<file path="config.mk">
export PLATFORM = asap7
export DESIGN_NAME = melody_seq_flat
export DESIGN_NICKNAME = d
export VERILOG_FILES = /design/src/rtl/melody_seq_if.sv /design/src/rtl/melody_seq.sv /design/src/flat_wrapper.sv
export SDC_FILE = /design/constraint.sdc
export NUM_CORES = 1
export LEC_CHECK = 0
export BUFFER_PORTS_ARGS = -buffer_cell BUFx3_ASAP7_75t_R
export CORE_ASPECT_RATIO = 0.5
export CORE_MARGIN = 2
export CORE_UTILIZATION = 35
export CORNER = WC
export DETAILED_ROUTE_END_ITERATION = 16
export PLACE_DENSITY_LB_ADDON = 0.12
export SYNTH_ARGS = -nofsm -noshare
export SYNTH_HDL_FRONTEND = slang
export SYNTH_SLANG_ARGS = --single-unit
</file>
<file path="constraint.sdc">
# times in ps, capacitances in fF
create_clock -name clk_i -period 2890 [get_ports clk_i]
set_input_delay 433.5 -clock clk_i [delete_from_list [all_inputs] [get_ports clk_i]]
set_output_delay 433.5 -clock clk_i [all_outputs]
set_load 5 [all_outputs]
</file>
<file path="src/rtl/melody_seq_if.sv">
`default_nettype none
// +----------------------------------------------------------------------+
// | melody_seq_if : note-table write port, playback control and status.  |
// | Revision 1.0                                                          |
// +----------------------------------------------------------------------+
interface melody_seq_if;
    logic       wr_en;
    logic [3:0] wr_addr;
    logic [2:0] wr_tone;
    logic [3:0] wr_len;
    logic       start;
    logic       stop;
    logic       loop;
    logic [2:0] tone;
    logic       tone_en;
    logic       busy;
    logic [3:0] note_idx;
    logic       done;

    modport master (
        output wr_en, wr_addr, wr_tone, wr_len, start, stop, loop,
        input  tone, tone_en, busy, note_idx, done
    );

    modport slave (
        input  wr_en, wr_addr, wr_tone, wr_len, start, stop, loop,
        output tone, tone_en, busy, note_idx, done
    );
endinterface
`default_nettype wire

</file>
<file path="src/rtl/melody_seq.sv">
`default_nettype none
// +----------------------------------------------------------------------+
// | melody_seq : 16-entry note table player driving a tone generator.    |
// | Revision 1.0                                                          |
// +----------------------------------------------------------------------+
module melody_seq #(
    parameter int unsigned BEAT_DIV   = 12500000,
    parameter int unsigned GAP_CYCLES = 2500000
) (
    input  wire logic  clk_i,
    input  wire logic  reset_i,
    melody_seq_if.slave bus
);

    typedef enum logic [1:0] {
        S_IDLE  = 2'd0,
        S_FETCH = 2'd1,
        S_NOTE  = 2'd2,
        S_GAP   = 2'd3
    } state_t;

    localparam logic [31:0] C_BEAT_LAST = 32'(BEAT_DIV - 1);
    localparam logic [31:0] C_GAP_LAST  = (GAP_CYCLES == 0) ? 32'd0 : 32'(GAP_CYCLES - 1);

    state_t      state_q, state_d;
    logic [3:0]  idx_q, idx_d;
    logic [2:0]  tone_q, tone_d;
    logic        tone_en_q, tone_en_d;
    logic        done_q, done_d;
    logic [31:0] beat_q, beat_d;
    logic [31:0] gap_q, gap_d;
    logic [3:0]  left_q, left_d;
    logic [6:0]  note_tbl_q [16];

    logic [6:0]  w_entry;
    logic [3:0]  w_first_len;
    logic        w_advance;
    logic        w_eos;

    assign w_entry     = note_tbl_q[idx_q];
    assign w_first_len = note_tbl_q[0][3:0];

    always_ff @(posedge clk_i or posedge reset_i) begin
        if (reset_i) begin
            for (int i = 0; i < 16; i++) begin
                note_tbl_q[i] <= 7'd0;
            end
        end else if (bus.wr_en && (state_q == S_IDLE)) begin
            note_tbl_q[bus.wr_addr] <= {bus.wr_tone, bus.wr_len};
        end
    end

    always_ff @(posedge clk_i or posedge reset_i) begin
        if (reset_i) begin
            state_q   <= S_IDLE;
            idx_q     <= 4'd0;
            tone_q    <= 3'd0;
            tone_en_q <= 1'b0;
            done_q    <= 1'b0;
            beat_q    <= 32'd0;
            gap_q     <= 32'd0;
            left_q    <= 4'd0;
        end else begin
            state_q   <= state_d;
            idx_q     <= idx_d;
            tone_q    <= tone_d;
            tone_en_q <= tone_en_d;
            done_q    <= done_d;
            beat_q    <= beat_d;
            gap_q     <= gap_d;
            left_q    <= left_d;
        end
    end

    always_comb begin
        state_d   = state_q;
        idx_d     = idx_q;
        tone_d    = tone_q;
        tone_en_d = tone_en_q;
        done_d    = 1'b0;
        beat_d    = beat_q;
        gap_d     = gap_q;
        left_d    = left_q;
        w_advance = 1'b0;
        w_eos     = 1'b0;

        unique case (state_q)
            S_IDLE: begin
                if (bus.start && !bus.stop) begin
                    state_d = S_FETCH;
                    idx_d   = 4'd0;
                end
            end
            S_FETCH: begin
                if (w_entry[3:0] != 4'd0) begin
                    state_d   = S_NOTE;
                    tone_d    = w_entry[6:4];
                    tone_en_d = 1'b1;
                    left_d    = w_entry[3:0];
                    beat_d    = 32'd0;
                end else begin
                    w_eos = 1'b1;
                end
            end
            S_NOTE: begin
                if (beat_q == C_BEAT_LAST) begin
                    beat_d = 32'd0;
                    left_d = left_q - 4'd1;
                    if (left_q == 4'd1) begin
                        tone_en_d = 1'b0;
                        if (GAP_CYCLES == 0) begin
                            w_advance = 1'b1;
                        end else begin
                            state_d = S_GAP;
                            gap_d   = 32'd0;
                        end
                    end
                end else begin
                    beat_d = beat_q + 32'd1;
                end
            end
            S_GAP: begin
                if (gap_q == C_GAP_LAST) begin
                    gap_d     = 32'd0;
                    w_advance = 1'b1;
                end else begin
                    gap_d = gap_q + 32'd1;
                end
            end
        endcase

        if (w_advance) begin
            if (idx_q == 4'd15) begin
                w_eos = 1'b1;
            end else begin
                state_d = S_FETCH;
                idx_d   = idx_q + 4'd1;
            end
        end

        // Looping on an empty first entry would spin forever, so it ends the song instead.
        if (w_eos) begin
            if (bus.loop && (w_first_len != 4'd0)) begin
                state_d = S_FETCH;
                idx_d   = 4'd0;
            end else begin
                state_d   = S_IDLE;
                done_d    = 1'b1;
                tone_en_d = 1'b0;
            end
        end

        if (bus.stop) begin
            state_d   = S_IDLE;
            tone_en_d = 1'b0;
            done_d    = 1'b0;
            beat_d    = 32'd0;
            gap_d     = 32'd0;
            left_d    = 4'd0;
        end
    end

    assign bus.tone     = tone_q;
    assign bus.tone_en  = tone_en_q;
    assign bus.busy     = (state_q != S_IDLE);
    assign bus.note_idx = idx_q;
    assign bus.done     = done_q;

endmodule
`default_nettype wire

</file>
<file path="src/flat_wrapper.sv">
// flat-port wrapper written by rule: the top's interface ports become plain ports
module melody_seq_flat 
#(
    parameter int unsigned BEAT_DIV   = 12500000,
    parameter int unsigned GAP_CYCLES = 2500000
)
  (clk_i, reset_i, bus_wr_en, bus_wr_addr, bus_wr_tone, bus_wr_len, bus_start, bus_stop, bus_loop, bus_tone, bus_tone_en, bus_busy, bus_note_idx, bus_done);
  melody_seq_if bus_i ();
  input  wire logic clk_i;
  input  wire logic reset_i;
  input wire logic [$bits(bus_i.wr_en)-1:0] bus_wr_en;
  input wire logic [$bits(bus_i.wr_addr)-1:0] bus_wr_addr;
  input wire logic [$bits(bus_i.wr_tone)-1:0] bus_wr_tone;
  input wire logic [$bits(bus_i.wr_len)-1:0] bus_wr_len;
  input wire logic [$bits(bus_i.start)-1:0] bus_start;
  input wire logic [$bits(bus_i.stop)-1:0] bus_stop;
  input wire logic [$bits(bus_i.loop)-1:0] bus_loop;
  output wire logic [$bits(bus_i.tone)-1:0] bus_tone;
  output wire logic [$bits(bus_i.tone_en)-1:0] bus_tone_en;
  output wire logic [$bits(bus_i.busy)-1:0] bus_busy;
  output wire logic [$bits(bus_i.note_idx)-1:0] bus_note_idx;
  output wire logic [$bits(bus_i.done)-1:0] bus_done;
  assign bus_i.wr_en = bus_wr_en;
  assign bus_i.wr_addr = bus_wr_addr;
  assign bus_i.wr_tone = bus_wr_tone;
  assign bus_i.wr_len = bus_wr_len;
  assign bus_i.start = bus_start;
  assign bus_i.stop = bus_stop;
  assign bus_i.loop = bus_loop;
  assign bus_tone = bus_i.tone;
  assign bus_tone_en = bus_i.tone_en;
  assign bus_busy = bus_i.busy;
  assign bus_note_idx = bus_i.note_idx;
  assign bus_done = bus_i.done;
  melody_seq #(.BEAT_DIV(BEAT_DIV), .GAP_CYCLES(GAP_CYCLES)) u_core (.clk_i(clk_i), .reset_i(reset_i), .bus(bus_i));
endmodule
</file>
### After elaboration in Yosys (flattened, before gate mapping)

Index checks and enable logic that the tools add are counted.

| word-level totals | value |
|---|---|
| bits in registers | 191 |
| input port bits | 17 |
| output and inout bits | 10 |
| word-level logic and storage cells | 109 |

| operators by class | value |
|---|---|
| add/subtract/negate cells | 4 |
| order comparisons | 3 |
| equality and inequality tests | 10 |
| multiplexer cells | 51 |
| bitwise gates (word level) | 2 |
| reduce and logical (&&, ||, !) cells | 15 |

Operators by type and width:

| cell | count |
|---|---|
| two-way mux 32 bit | 7 |
| one-hot mux 32 bit (2 select lines) | 2 |
| bitwise mux 112 bit | 1 |
| adder 32 x 1 -> 32 bit (second input constant) | 2 |
| two-way mux 4 bit | 9 |
| == test 32 x 22 -> 1 bit (second input constant) | 1 |
| == test 32 x 24 -> 1 bit (second input constant) | 1 |
| binary-select mux 7 bit (select 4 bit) | 1 |
| demux 7 bit (select 4 bit) | 1 |
| two-way mux 7 bit | 3 |
| two-way mux 1 bit | 16 |
| two-way mux 2 bit | 8 |
| greater-or-equal comparator 5 bit (second input constant) | 2 |
| NOT 4 -> 5 bit | 2 |
| != test 3 x 2 -> 1 bit (second input constant) | 3 |
| one-hot mux 4 bit (2 select lines) | 1 |
| nonzero test 4 bit | 2 |
| one-hot mux 2 bit (3 select lines) | 1 |
| AND reduction 3 bit | 2 |
| nonzero test 3 bit | 2 |
| less-than comparator 5 x 1 -> 1 bit (second input constant) | 1 |
| adder 4 x 1 -> 4 bit (second input constant) | 1 |
| == test 2 bit (second input constant) | 2 |
| == test 4 x 1 -> 1 bit (second input constant) | 1 |
| other kinds (9) | 13 |

### Longest topological paths before layout

Gate-level depths: netlist of run 1.

| logic depth | value |
|---|---|
| word-level depth | 11 |
| mapped depth | 12 |
| gate-level depth less buffers | 8 |

### Worst setup path before layout of run 1

Ideal clock, no wire load.

| timing path | value |
|---|---|
| path type | input to register |
| start | in bus_stop |
| end | reg u_core.gap_q[19] |
| setup time | 33.9 ps |
| data arrival time | 834.4 ps |
| required time | 2856.1 ps |
| path slack | 2021.7 ps |
| stages on the path | 9 |
| buffers on the path | 3 |
| cells stage by stage | BUFx2 -> OR3x1 -> BUFx2 -> OA21x2 -> BUFx2 -> NAND3x1 -> OR5x1 -> XOR2x2 -> AND2x2 |

| on the way | value |
|---|---|
| cells in the longest elaborated chain, start to end | 2 |
| elaborated cells on any way between the ends | 5 |
| classes of those cells | eq/ne (2); mux (1); reduce/logical (2) |

RTL lines:

| element | RTL line | RTL |
|---|---|---|
| start: declaration | flat_wrapper.sv:16 | `input wire logic [$bits(bus_i.stop)-1:0] bus_stop;` |
| != test 3 x 2 -> 1 bit (no source line) or nonzero test 3 bit (tied branches) | - |  |
| AND reduction 3 bit (no source line) | - |  |
| end signal: assignment | melody_seq.sv:70 | `gap_q <= gap_d;` |
| end: declaration | melody_seq.sv:31 | `logic [31:0] gap_q, gap_d;` |

Parallel ways exist; a longest one is shown, timed or not.
A chain may end at the register's enable or synchronous reset.

### Final worst setup path of run 1

| timing path | value |
|---|---|
| start | reg u_core.idx_q[1], in the netlist u_core.bus.note_idx[1] |
| end | out bus_note_idx[1] |

RTL lines:

| element | RTL line | RTL |
|---|---|---|
| start: declaration | melody_seq.sv:26 | `logic [3:0] idx_q, idx_d;` |
| start signal: assignment | melody_seq.sv:65 | `idx_q <= idx_d;` |
| end: declaration | flat_wrapper.sv:21 | `output wire logic [$bits(bus_i.note_idx)-1:0] bus_note_idx;` |

No word-level cell between the ends.

==> results.tsv, run 1 <==
stage	metric	value	unit
clock_tree	cts_sinks	191	
global_route	overflow	0	
power_and_ir_drop	p_sw	0.0547	mW
worst_setup_path	setup.worst_path.end	bus_note_idx[1]	
worst_hold_path	min_path_cells	1	
global_route	track_usage	0.0651	
synth	ys_seq_area_frac	0.468	
floorplanning	dieArea	636	µm²
power_and_ir_drop	seq_power_share	0.401	
worst_setup_path	r2r_end	u_core.left_q[1]$_DFFE_PP0P_	
drt	drc	0	
power_and_ir_drop	p_comb_frac	0.238	
finish	area_delta_synth_final	12.1	%
worst_setup_path	criticalPathCategory	reg2out	
drt	wire_per_inst	2.44	µm
run_status	status	finished, final reports clean	
power_and_ir_drop	p_leak	1680	nW
global_route	grt_max_degree	86	
placement	dp.cells	1396	
drt	wl_m4	174	µm
finish	diodes	0	
floorplanning	pin_count	27	
worst_setup_path	r2r-start	u_core.bus.note_idx[1]$_DFF_PP0_	
finish	final_cell_mix	DFFASRHQNx1, TIEHIx1, NAND2x1, OA21x2, INVx1	
worst_hold_path	min_from	u_core.beat_q[13]$_DFFE_PP0P_	
finish	drive_gt1_frac	0.256	
timing	worst_clock_skew	12.0	ps
timing	timing.slew.headroom	0.185	
global_route	grt_pass1_vias	9467	
run	maxCapViolCount	0	
power_and_ir_drop	clockPowerShare	0.361	
worst_setup_path	crit_start	u_core.bus.note_idx[1]$_DFF_PP0_	
worst_setup_path	critical_path.max_fanout	85	
placement	dp_slack	1979	ps
power_and_ir_drop	ir_drop	0.466	mV
drt	viasPerCell	7.48	
worst_setup_path	cp_data_arrival_time	523	ps
power_and_ir_drop	total_power	0.176	mW
drt	drt_iter0_drc	217	
global_route	grt_pass1_wl	5.39	mm
worst_setup_path	cpPeakStageDelay	134	ps
power_and_ir_drop	p_per_area	1020	nW/µm²
drt	dr.pass1.iters	4	
worst_setup_path	critical_path.top_delay_family	buffers and inverters	
timing	min_period	957	ps
placement	gp_congestion	0.547	
clock_tree	cts_tree	built	
drt	wl_m3	1.71	mm
worst_setup_path	path_buf_inv	3	
clock_tree	clk_latency	119	ps
worst_setup_path	slowest_stage	INVx1	
timing	drv_slew	0	
clock_tree	ctsResizeCount	0	
finish	fin_area	173	µm²
clock_tree	clkTransAtPathRegs	22	ps
timing	rsz0062_at_grt	false	
timing	setup_viol	0	
floorplanning	dieHeight	18.9	µm
worst_setup_path	r2r_cells	9	
worst_setup_path	crit_chain	BUFx6f -> INVx1 -> BUFx3	
floorplanning	fp.coreArea	432	µm²
synth	syn_avg_cell_area	0.140	µm²
drt	vias	10685	
finish	nNetsFinal	1296	
synth	synth_area	155	µm²
worst_setup_path	crit_path_start_kind	register	
power_and_ir_drop	intPower	0.120	mW
timing	post-route-period-util	0.331	
drt	routed_wl	3.48	mm
worst_hold_path	min_path_type	reg2reg	
clock_tree	hold_buffers	0	
synth	synth_cells	1104	
placement	io_buffers	26	
synth	yosysWarnings	1	
synth	ys_ff_latch	191	
floorplanning	initial_core_util	0.358	
placement	place_hpwl	2.25	mm
clock_tree	cts_setup_buffers	0	
power_and_ir_drop	switching_share	0.310	
synth	ys_types	35	
finish	stdcell_count	1428	
drt	antenna_left	0	
timing	setup_slack	1933	ps
worst_setup_path	r2r_slack	2017	ps
worst_setup_path	cp_num_cells	3	
drt	wl_m2	1.52	mm
clock_tree	cts_root_buffer	BUFx8	
worst_setup_path	cp.required	2457	ps
clock_tree	htreeDepth	4	
drt	highest_layer	M5	
timing	max_freq	1050	MHz
clock_tree	clockBufferDepth	2	
timing	hold_violations	0	
worst_setup_path	crit_path_end_kind	output pin	
floorplanning	rows	54	
timing	setup_tns	0	ps
timing	worst_slew_pin_slew	261	ps
floorplanning	die_x	33.7	µm
placement	place_area	165	µm²
clock_tree	cts_buffers	17	
## worst reg2reg max path, stage delays in order, from the launching register on
cell,delay (ps)
DFFASRHQNx1,86
BUFx6f,88
INVx1,161
AND2x2,65
AO21x1,33
OA21x2,40
OR5x1,107
AO21x2,123
OA211x2,116
OAI21x1,19
## per-stage QoR
stage	utilization	hold slack, ps
CTS	0.401	87.4
floorplan	-	80.4
finish	0.401	85.2
global placement	0.382	85.0
global route	0.401	89.5
detailed placement	0.382	87.6
## power groups by stage
stage | clock, mW | combinational [mW] | sequential [mW]
6_report | 0.0636 | 0.0420 | 0.0708
5_1_grt | 0.0666 | 0.0443 | 0.0714
4_1_cts | 0.0644 | 0.0421 | 0.0708
3_5_place_dp | 0 | 0.0419 | 0.0718
3_3_place_gp | 0 | 0.0417 | 0.0718
2_1_floorplan | 0 | 0.0372 | 0.0712
## cell usage after synthesis
master         n  share of area
AND2x2        30          0.017
BUFx2         66          0.031
AOI22x1        1        0.00094
AO221x1        1        0.00094
AOI211x1       1         0.0011
AO21x2         1        0.00066
AO21x1        84          0.048
INVx1        113          0.032
OR4x1         22          0.015
XNOR2x2        6         0.0062
AOI221x1       1         0.0013
OA33x2         3         0.0028
BUFx3          4         0.0023
OR2x2         13         0.0074
NOR2x1        27          0.015
OAI22x1        1        0.00094
DFFASRHQNx1  191           0.47
XOR2x2         9         0.0093
NAND2x1      163          0.092
OA211x2       56          0.042
AOI21x1        8         0.0060
AND4x1        11         0.0073
OAI21x1       38          0.029
OR5x1          9         0.0068
NAND3x1        2         0.0021
AND3x1        42          0.024
OA22x2         1        0.00094
INVx2          1        0.00038
OA21x2       139          0.092
AO31x2         1         0.0015
AO32x1         4         0.0030
TIEHIx1        1        0.00028
AND5x1        14          0.011
OR3x1         39          0.022
NAND2x2        1        0.00094
## registers in the layout, summed over array words and instances, names as in the netlist
register and flops:
u_core.bus.done 1, u_core.beat_q 32, u_core.state_q 2, u_core.note_tbl_q 112
u_core.bus.note_idx 4, u_core.left_q 4, u_core.bus.tone 3, u_core.bus.tone_en 1
u_core.gap_q 32
## logic make-up after synthesis
logic type | synth area share
buf+inv | 0.0657
simple gates | 0.220
other cells | 0.000283
xor+xnor | 0.0156
compound gates | 0.230
flops | 0.468
## area by class of cell
class / count / area, µm²
Tie cell: 191 / 8.35
Sequential cell: 191 / 72.4
Multi-Input combinational cell: 728 / 72.0
Clock buffer: 17 / 5.31
Clock inverter: 15 / 2.99
Inverter: 114 / 5.04
Timing Repair Buffer: 36 / 3.18
Fill cell: 2146 / 259
Tap cell: 136 / 3.97
## routing by layer
layer / vias up / GRT usage
M4: 55 / 0.0132
M2: 6279 / 0.161
M1: 3937 / -
M3: 414 / 0.127
M6: 0 / 0
M7: - / 0
M5: 0 / 0.0156
## how the worst min path moves through the flow
stage / endpoint / slack [ps]
6_report: u_core.beat_q[13]$_DFFE_PP0P_ / 85
4_1_cts: u_core.note_tbl_q[84]$_DFFE_PP0P_ / 87
5_1_grt: u_core.beat_q[13]$_DFFE_PP0P_ / 89
3_5_place_dp: u_core.note_tbl_q[84]$_DFFE_PP0P_ / 88
3_3_place_gp: u_core.note_tbl_q[84]$_DFFE_PP0P_ / 85
2_1_floorplan: u_core.beat_q[13]$_DFFE_PP0P_ / 80
(Power assumes the default switching activity.)
==> run 2: changes to the inputs <==
clock period = 795 ps   (was 2890 ps; I/O delays follow)
==> results.tsv, run 2 (synthesis results as in run 1) <==
stage	metric	value	unit	change
timing	max_freq	1390	MHz	
clock_tree	cts_sinks	191		unchanged
power_and_ir_drop	clockPowerShare	0.359		was 0.361
worst_setup_path	r2r_cells	9		unchanged
worst_setup_path	slowest_stage	DFFASRHQNx1		was INVx1
worst_setup_path	crit_path_end_kind	register		was output pin
power_and_ir_drop	p_comb_frac	0.238		about the same
timing	setup_slack	74.4	ps	was 1933 ps
clock_tree	hold_buffers	0		unchanged
drt	vias	10903		was 10685
finish	diodes	0		unchanged
worst_setup_path	crit_path_start_kind	register		unchanged
timing	setup_viol	0		unchanged
floorplanning	die_x	33.7	µm	unchanged
worst_setup_path	cp.required	875	ps	was 2457 ps
timing	rsz0062_at_grt	false		unchanged
finish	final_cell_mix	DFFASRHQNx1, TIEHIx1, NAND2x1, OA21x2, INVx1		unchanged
power_and_ir_drop	seq_power_share	0.404		was 0.401
timing	post-route-period-util	0.906		
placement	place_area	166	µm²	was 165 µm²
worst_setup_path	criticalPathCategory	reg2reg		was reg2out
worst_setup_path	cp_data_arrival_time	800	ps	was 523 ps
timing	timing.slew.headroom	0.119		was 0.185
worst_setup_path	crit_chain	BUFx6f -> OA211x2 -> OR3x1 -> AND3x1 -> OR5x1 -> BUFx2 -> NAND2x2 -> AND3x1 -> AO32x1		was BUFx6f -> INVx1 -> BUFx3
floorplanning	initial_core_util	0.358		unchanged
global_route	grt_pass1_wl	5.46	mm	was 5.39 mm
drt	viasPerCell	7.58		was 7.48
finish	largest_register_ffs	112		unchanged
clock_tree	cts_tree	built		unchanged
placement	dp.cells	1406		was 1396
power_and_ir_drop	p_per_area	3670	nW/µm²	was 1020 nW/µm²
timing	worst_clock_skew	11.1	ps	was 12.0 ps
finish	largest_register	u_core.note_tbl_q		unchanged
drt	drt_iter0_drc	328		was 217
worst_setup_path	r2r_slack	74	ps	was 2017 ps
drt	dr.pass1.iters	3		was 4
worst_hold_path	min_path_cells	2		was 1
worst_setup_path	cpPeakStageDelay	105	ps	was 134 ps
drt	drc	0		unchanged
clock_tree	clkTransAtPathRegs	21	ps	was 22 ps
clock_tree	cts_buffers	17		unchanged
global_route	overflow	0		unchanged
floorplanning	dieHeight	18.9	µm	unchanged
placement	io_buffers	26		unchanged
finish	fin_area	173	µm²	about the same
clock_tree	cts_setup_buffers	0		unchanged
floorplanning	dieArea	636	µm²	unchanged
power_and_ir_drop	p_leak	1700	nW	was 1680 nW
clock_tree	cts_root_buffer	BUFx8		unchanged
worst_setup_path	critical_path.max_fanout	63		was 85
global_route	grt_pass1_vias	9553		was 9467
finish	fin_util	0.401		about the same
power_and_ir_drop	p_sw	0.193	mW	was 0.0547 mW
finish	area_delta_synth_final	12.2	%	was 12.1%
clock_tree	htreeDepth	4		unchanged
power_and_ir_drop	ir_drop	1.63	mV	was 0.466 mV
drt	antenna_left	0		unchanged
worst_setup_path	cp_common_cell	AND3x1		
finish	nNetsFinal	1306		was 1296
clock_tree	ctsResizeCount	0		unchanged
floorplanning	pin_count	27		unchanged
floorplanning	rows	54		unchanged
finish	final-seq-area	72.4	µm²	unchanged
drt	routed_wl	3.55	mm	was 3.48 mm
worst_hold_path	min_path_type	in2reg		was reg2reg
placement	dp_slack	86.2	ps	was 1979 ps
floorplanning	fp.coreArea	432	µm²	unchanged
placement	place_hpwl	2.37	mm	was 2.25 mm
power_and_ir_drop	intPower	0.442	mW	was 0.120 mW
finish	fillers	2191		was 2146
timing	setup_tns	0	ps	unchanged
timing	hold_violations	0		unchanged
run	maxCapViolCount	0		unchanged
clock_tree	clk_latency	118	ps	was 119 ps
finish	top_regs	u_core.note_tbl_q x112, u_core.beat_q x32, u_core.gap_q x32		unchanged
timing	min_period	721	ps	
drt	wire_per_inst	2.47	µm	was 2.44 µm
global_route	grt_max_degree	82		was 86
run_status	status	finished, final reports clean		unchanged
clock_tree	clockBufferDepth	2		unchanged
global_route	track_usage	0.0665		was 0.0651
finish	multi_input_area	72.0	µm²	unchanged
timing	worst_slew_pin_slew	282	ps	was 261 ps
finish	stdcell_count	1438		was 1428
timing	drv_slew	0		unchanged
placement	gp_congestion	0.550		was 0.547
finish	drive_gt1_frac	0.262		was 0.256
power_and_ir_drop	switching_share	0.304		was 0.310
[run 2: changes by cell type in the layout (fill, tap and decap cells not counted), moves of 2 or more]
cell,change
BUFx2,+9
INVx3,+4
INVx5,-4
BUFx10,+2
INVx6,+2
[run 2: metrics by stage]
step,total power [mW],hold WS [ps]
final,0.637,29.7
after global routing,0.658,25.1
after CTS,0.639,25.4
after detailed placement,0.411,86.8
after global placement,0.411,86.0
after floorplan,0.389,80.4
[run 2: layer usage]
metal	track usage	vias up	wire, µm
M1	-	3957	-
M3	0.131	431	1730
M6	0	0	0
M7	0	-	0
M5	0.0119	0	52
M4	0.0137	41	198
M2	0.167	6474	1570
[run 2: area by class of cell]
class	count	area share
flip-flops and latches	191	0.417
multi-input cells	728	0.415
tie cells	191	0.0482
clock buffers	20	0.0334
inverters	114	0.0292
repair buffers	46	0.0230
well taps	136	0.0229
clock inverters	12	0.0107
[run 2: final timing paths]
kind | startpoint | endpoint
min in group asynchronous | reset_i | u_core.note_tbl_q[94]$_DFFE_PP0P_
max in group asynchronous | reset_i | u_core.note_tbl_q[15]$_DFFE_PP0P_
hold reg to reg | u_core.note_tbl_q[84]$_DFFE_PP0P_ | u_core.note_tbl_q[84]$_DFFE_PP0P_
setup / recovery | u_core.bus.note_idx[0]$_DFF_PP0_ | u_core.beat_q[3]$_DFFE_PP0P_
hold / removal | bus_stop | u_core.state_q[1]$_DFF_PP0_
setup reg to reg | u_core.bus.note_idx[0]$_DFF_PP0_ | u_core.beat_q[3]$_DFFE_PP0P_
[run 2: power groups by stage]
stage	registers, mW	clock network (mW)	logic [mW]
2_1_floorplan	0.257	0	0.132
3_3_place_gp	0.261	0	0.150
3_5_place_dp	0.261	0	0.150
4_1_cts	0.257	0.231	0.151
5_1_grt	0.259	0.239	0.159
6_report	0.257	0.229	0.151
[run 2: critical path, delay by kind of cell, from the launching register on]
kind	cells	cell delay (ps)
flip-flops	1	105
AND/OR/NAND/NOR	5	284
AO/OA/AOI/OAI	2	150
buffers and inverters	2	119
==> run 3: changes to the inputs <==
CORE_UTILIZATION = 43   (was 35)
TNS_END_PERCENT = 10   (was unset)
==> results.tsv, run 3 (synthesis results as in run 1) <==
stage	metric	value	unit	change
drt	drc	0		unchanged
drt	drt_iter0_drc	356		was 328
floorplanning	rows	49		was 54
worst_setup_path	r2r-start	u_core.bus.note_idx[0]$_DFF_PP0_		unchanged
power_and_ir_drop	p_leak	1710	nW	was 1700 nW
finish	top_regs	u_core.note_tbl_q x112, u_core.beat_q x32, u_core.gap_q x32		unchanged
timing	setup_tns	0	ps	unchanged
finish	stdcell_count	1429		was 1438
worst_setup_path	cp_data_arrival_time	813	ps	was 800 ps
power_and_ir_drop	p_sw	0.188	mW	was 0.193 mW
clock_tree	hold_buffers	0		unchanged
clock_tree	cts_buffers	17		unchanged
global_route	overflow	0		unchanged
global_route	grt_max_degree	75		was 82
worst_setup_path	critical_path.max_fanout	43		was 63
clock_tree	htreeDepth	4		unchanged
timing	timing.slew.headroom	0.192		was 0.119
clock_tree	cts_tree	built		unchanged
power_and_ir_drop	switching_share	0.296		was 0.304
clock_tree	clkTransAtPathRegs	21	ps	about the same
clock_tree	cts_sinks	191		unchanged
timing	min_period	734	ps	was 721 ps
timing	worst_slew_pin_slew	258	ps	was 282 ps
power_and_ir_drop	seq_power_share	0.404		about the same
finish	largest_register	u_core.note_tbl_q		unchanged
drt	viasPerCell	7.61		was 7.58
timing	hold_violations	0		unchanged
run_status	status	finished, final reports clean		unchanged
timing	max_freq	1360	MHz	was 1390 MHz
drt	antenna_left	0		unchanged
timing	worst_clock_skew	12.3	ps	was 11.1 ps
drt	routed_wl	3.40	mm	was 3.55 mm
drt	vias	10870		was 10903
power_and_ir_drop	ir_drop	1.63	mV	about the same
timing	drv_slew	0		unchanged
power_and_ir_drop	intPower	0.446	mW	was 0.442 mW
worst_setup_path	crit_path_end_kind	register		unchanged
worst_setup_path	r2r_cells	9		unchanged
worst_setup_path	r2r_end	u_core.beat_q[3]$_DFFE_PP0P_		unchanged
placement	dp.cells	1397		was 1406
worst_setup_path	cp.required	874	ps	was 875 ps
placement	gp_congestion	0.560		was 0.550
finish	final_cell_mix	DFFASRHQNx1, TIEHIx1, NAND2x1, OA21x2, INVx1		unchanged
global_route	track_usage	0.0758		was 0.0665
drt	wire_per_inst	2.38	µm	was 2.47 µm
power_and_ir_drop	p_per_area	3680	nW/µm²	was 3670 nW/µm²
timing	rsz0062_at_grt	false		unchanged
run	maxCapViolCount	0		unchanged
worst_setup_path	criticalPathCategory	reg2reg		unchanged
floorplanning	fp.coreArea	354	µm²	was 432 µm²
clock_tree	clk_latency	119	ps	was 118 ps
clock_tree	cts_root_buffer	BUFx8		unchanged
floorplanning	dieArea	537	µm²	was 636 µm²
worst_hold_path	min_path_type	in2reg		unchanged
floorplanning	pin_count	27		unchanged
timing	setup_viol	0		unchanged
finish	largest_register_ffs	112		unchanged
global_route	grt_pass1_vias	9551		was 9553
floorplanning	dieHeight	17.4	µm	was 18.9 µm
drt	dr.pass1.iters	4		was 3
worst_setup_path	cpPeakStageDelay	104	ps	was 105 ps
placement	io_buffers	26		unchanged
worst_setup_path	crit_chain	BUFx3 -> OA211x2 -> OR4x1 -> AND3x1 -> OR5x1 -> BUFx2 -> NAND2x2 -> AND3x1 -> AO32x1		was BUFx6f -> OA211x2 -> OR3x1 -> AND3x1 -> OR5x1 -> BUFx2 -> NAND2x2 -> AND3x1 -> AO32x1
clock_tree	cts_setup_buffers	0		unchanged
global_route	grt_pass1_wl	5.28	mm	was 5.46 mm
clock_tree	clockBufferDepth	2		unchanged
worst_setup_path	cp_common_cell	AND3x1		unchanged
finish	nNetsFinal	1310		was 1306
finish	area_delta_synth_final	11.9	%	was 12.2%
timing	post-route-period-util	0.923		was 0.906
worst_setup_path	slowest_stage	DFFASRHQNx1		unchanged
finish	diodes	0		unchanged
worst_setup_path	crit_path_start_kind	register		unchanged
timing	holdWs	25.8	ps	was 29.7 ps
worst_hold_path	hold_end	u_core.state_q[1]$_DFF_PP0_		unchanged
worst_hold_path	min_from	bus_stop		unchanged
clock_tree	ctsResizeCount	0		unchanged
power_and_ir_drop	clockPowerShare	0.359		about the same
finish	drive_gt1_frac	0.264		was 0.262
floorplanning	die_x	30.8	µm	was 33.7 µm
power_and_ir_drop	p_comb_frac	0.236		was 0.238
worst_setup_path	r2r_slack	61	ps	was 74 ps
placement	place_hpwl	2.28	mm	was 2.37 mm
worst_hold_path	min_path_cells	2		unchanged
floorplanning	initial_core_util	0.437		was 0.358
[run 3: cell types whose count changed in the layout (fill, tap and decap cells not counted)]
cell / delta
BUFx3: +2
CKINVDCx6p67: -2
BUFx6f: +2
BUFx8: +2
INVx4: +2
BUFx2: +2
BUFx5: -2
INVx5: +1
INVx3: -1
INVx6: -2
[run 3: power groups by stage]
stage,combinational (mW),clock [mW],sequential (mW)
after CTS,0.150,0.231,0.257
after global routing,0.158,0.238,0.259
after floorplan,0.132,0,0.257
final,0.150,0.229,0.257
after global placement,0.148,0,0.261
after detailed placement,0.149,0,0.261
[run 3: final cells by class]
| class | instances | area [µm²] |
|---|---|---|
| clock buffers | 22 | 6.14 |
| clock inverters | 10 | 1.12 |
| fillers | 1902 | 181 |
| inverters | 114 | 5.07 |
| multi-input cells | 728 | 72.0 |
| flip-flops and latches | 191 | 72.4 |
| well taps | 123 | 3.59 |
| tie cells | 191 | 8.35 |
| repair buffers | 50 | 4.37 |
[run 3: per-layer routing]
layer	part of all wire	wire, µm	GRT usage
M2	0.42	1430	0.194
M3	0.48	1630	0.146
M4	0.077	261	0.0136
M5	0.020	68	0.0154
M6	0	0	0
M7	0	0	0
[run 3: how the worst max path moves through the flow]
stage | start | end | slack [ps] | depth (start not counted)
2_1_floorplan | u_core.bus.note_idx[1]$_DFF_PP0_ | u_core.beat_q[3]$_DFFE_PP0P_ | 145 | 11
3_3_place_gp | u_core.bus.note_idx[0]$_DFF_PP0_ | u_core.beat_q[5]$_DFFE_PP0P_ | 85 | 9
3_5_place_dp | u_core.bus.note_idx[0]$_DFF_PP0_ | u_core.beat_q[5]$_DFFE_PP0P_ | 73 | 9
4_1_cts | u_core.bus.note_idx[0]$_DFF_PP0_ | u_core.beat_q[3]$_DFFE_PP0P_ | 70 | 9
5_1_grt | u_core.bus.note_idx[0]$_DFF_PP0_ | u_core.beat_q[3]$_DFFE_PP0P_ | 43 | 9
6_report | u_core.bus.note_idx[0]$_DFF_PP0_ | u_core.beat_q[3]$_DFFE_PP0P_ | 61 | 9
[run 3: stage by stage]
step           instance area, µm²  total power [mW]  utilization  worst slack [ps]
3_3_place_gp                  166             0.409        0.469              84.8
6_report                      173             0.636        0.489              61.1
2_1_floorplan                 163             0.389            -               145
3_5_place_dp                  166             0.410        0.469              73.2
5_1_grt                       173             0.655        0.489              43.2
4_1_cts                       173             0.638        0.489              70.0
[run 3: critical path, delay by kind of cell (launching register included)]
family	cells	cell delay (ps)
AND/OR/NAND/NOR	5	295
AO/OA/AOI/OAI	2	150
buffers and inverters	2	135
flip-flops	1	104
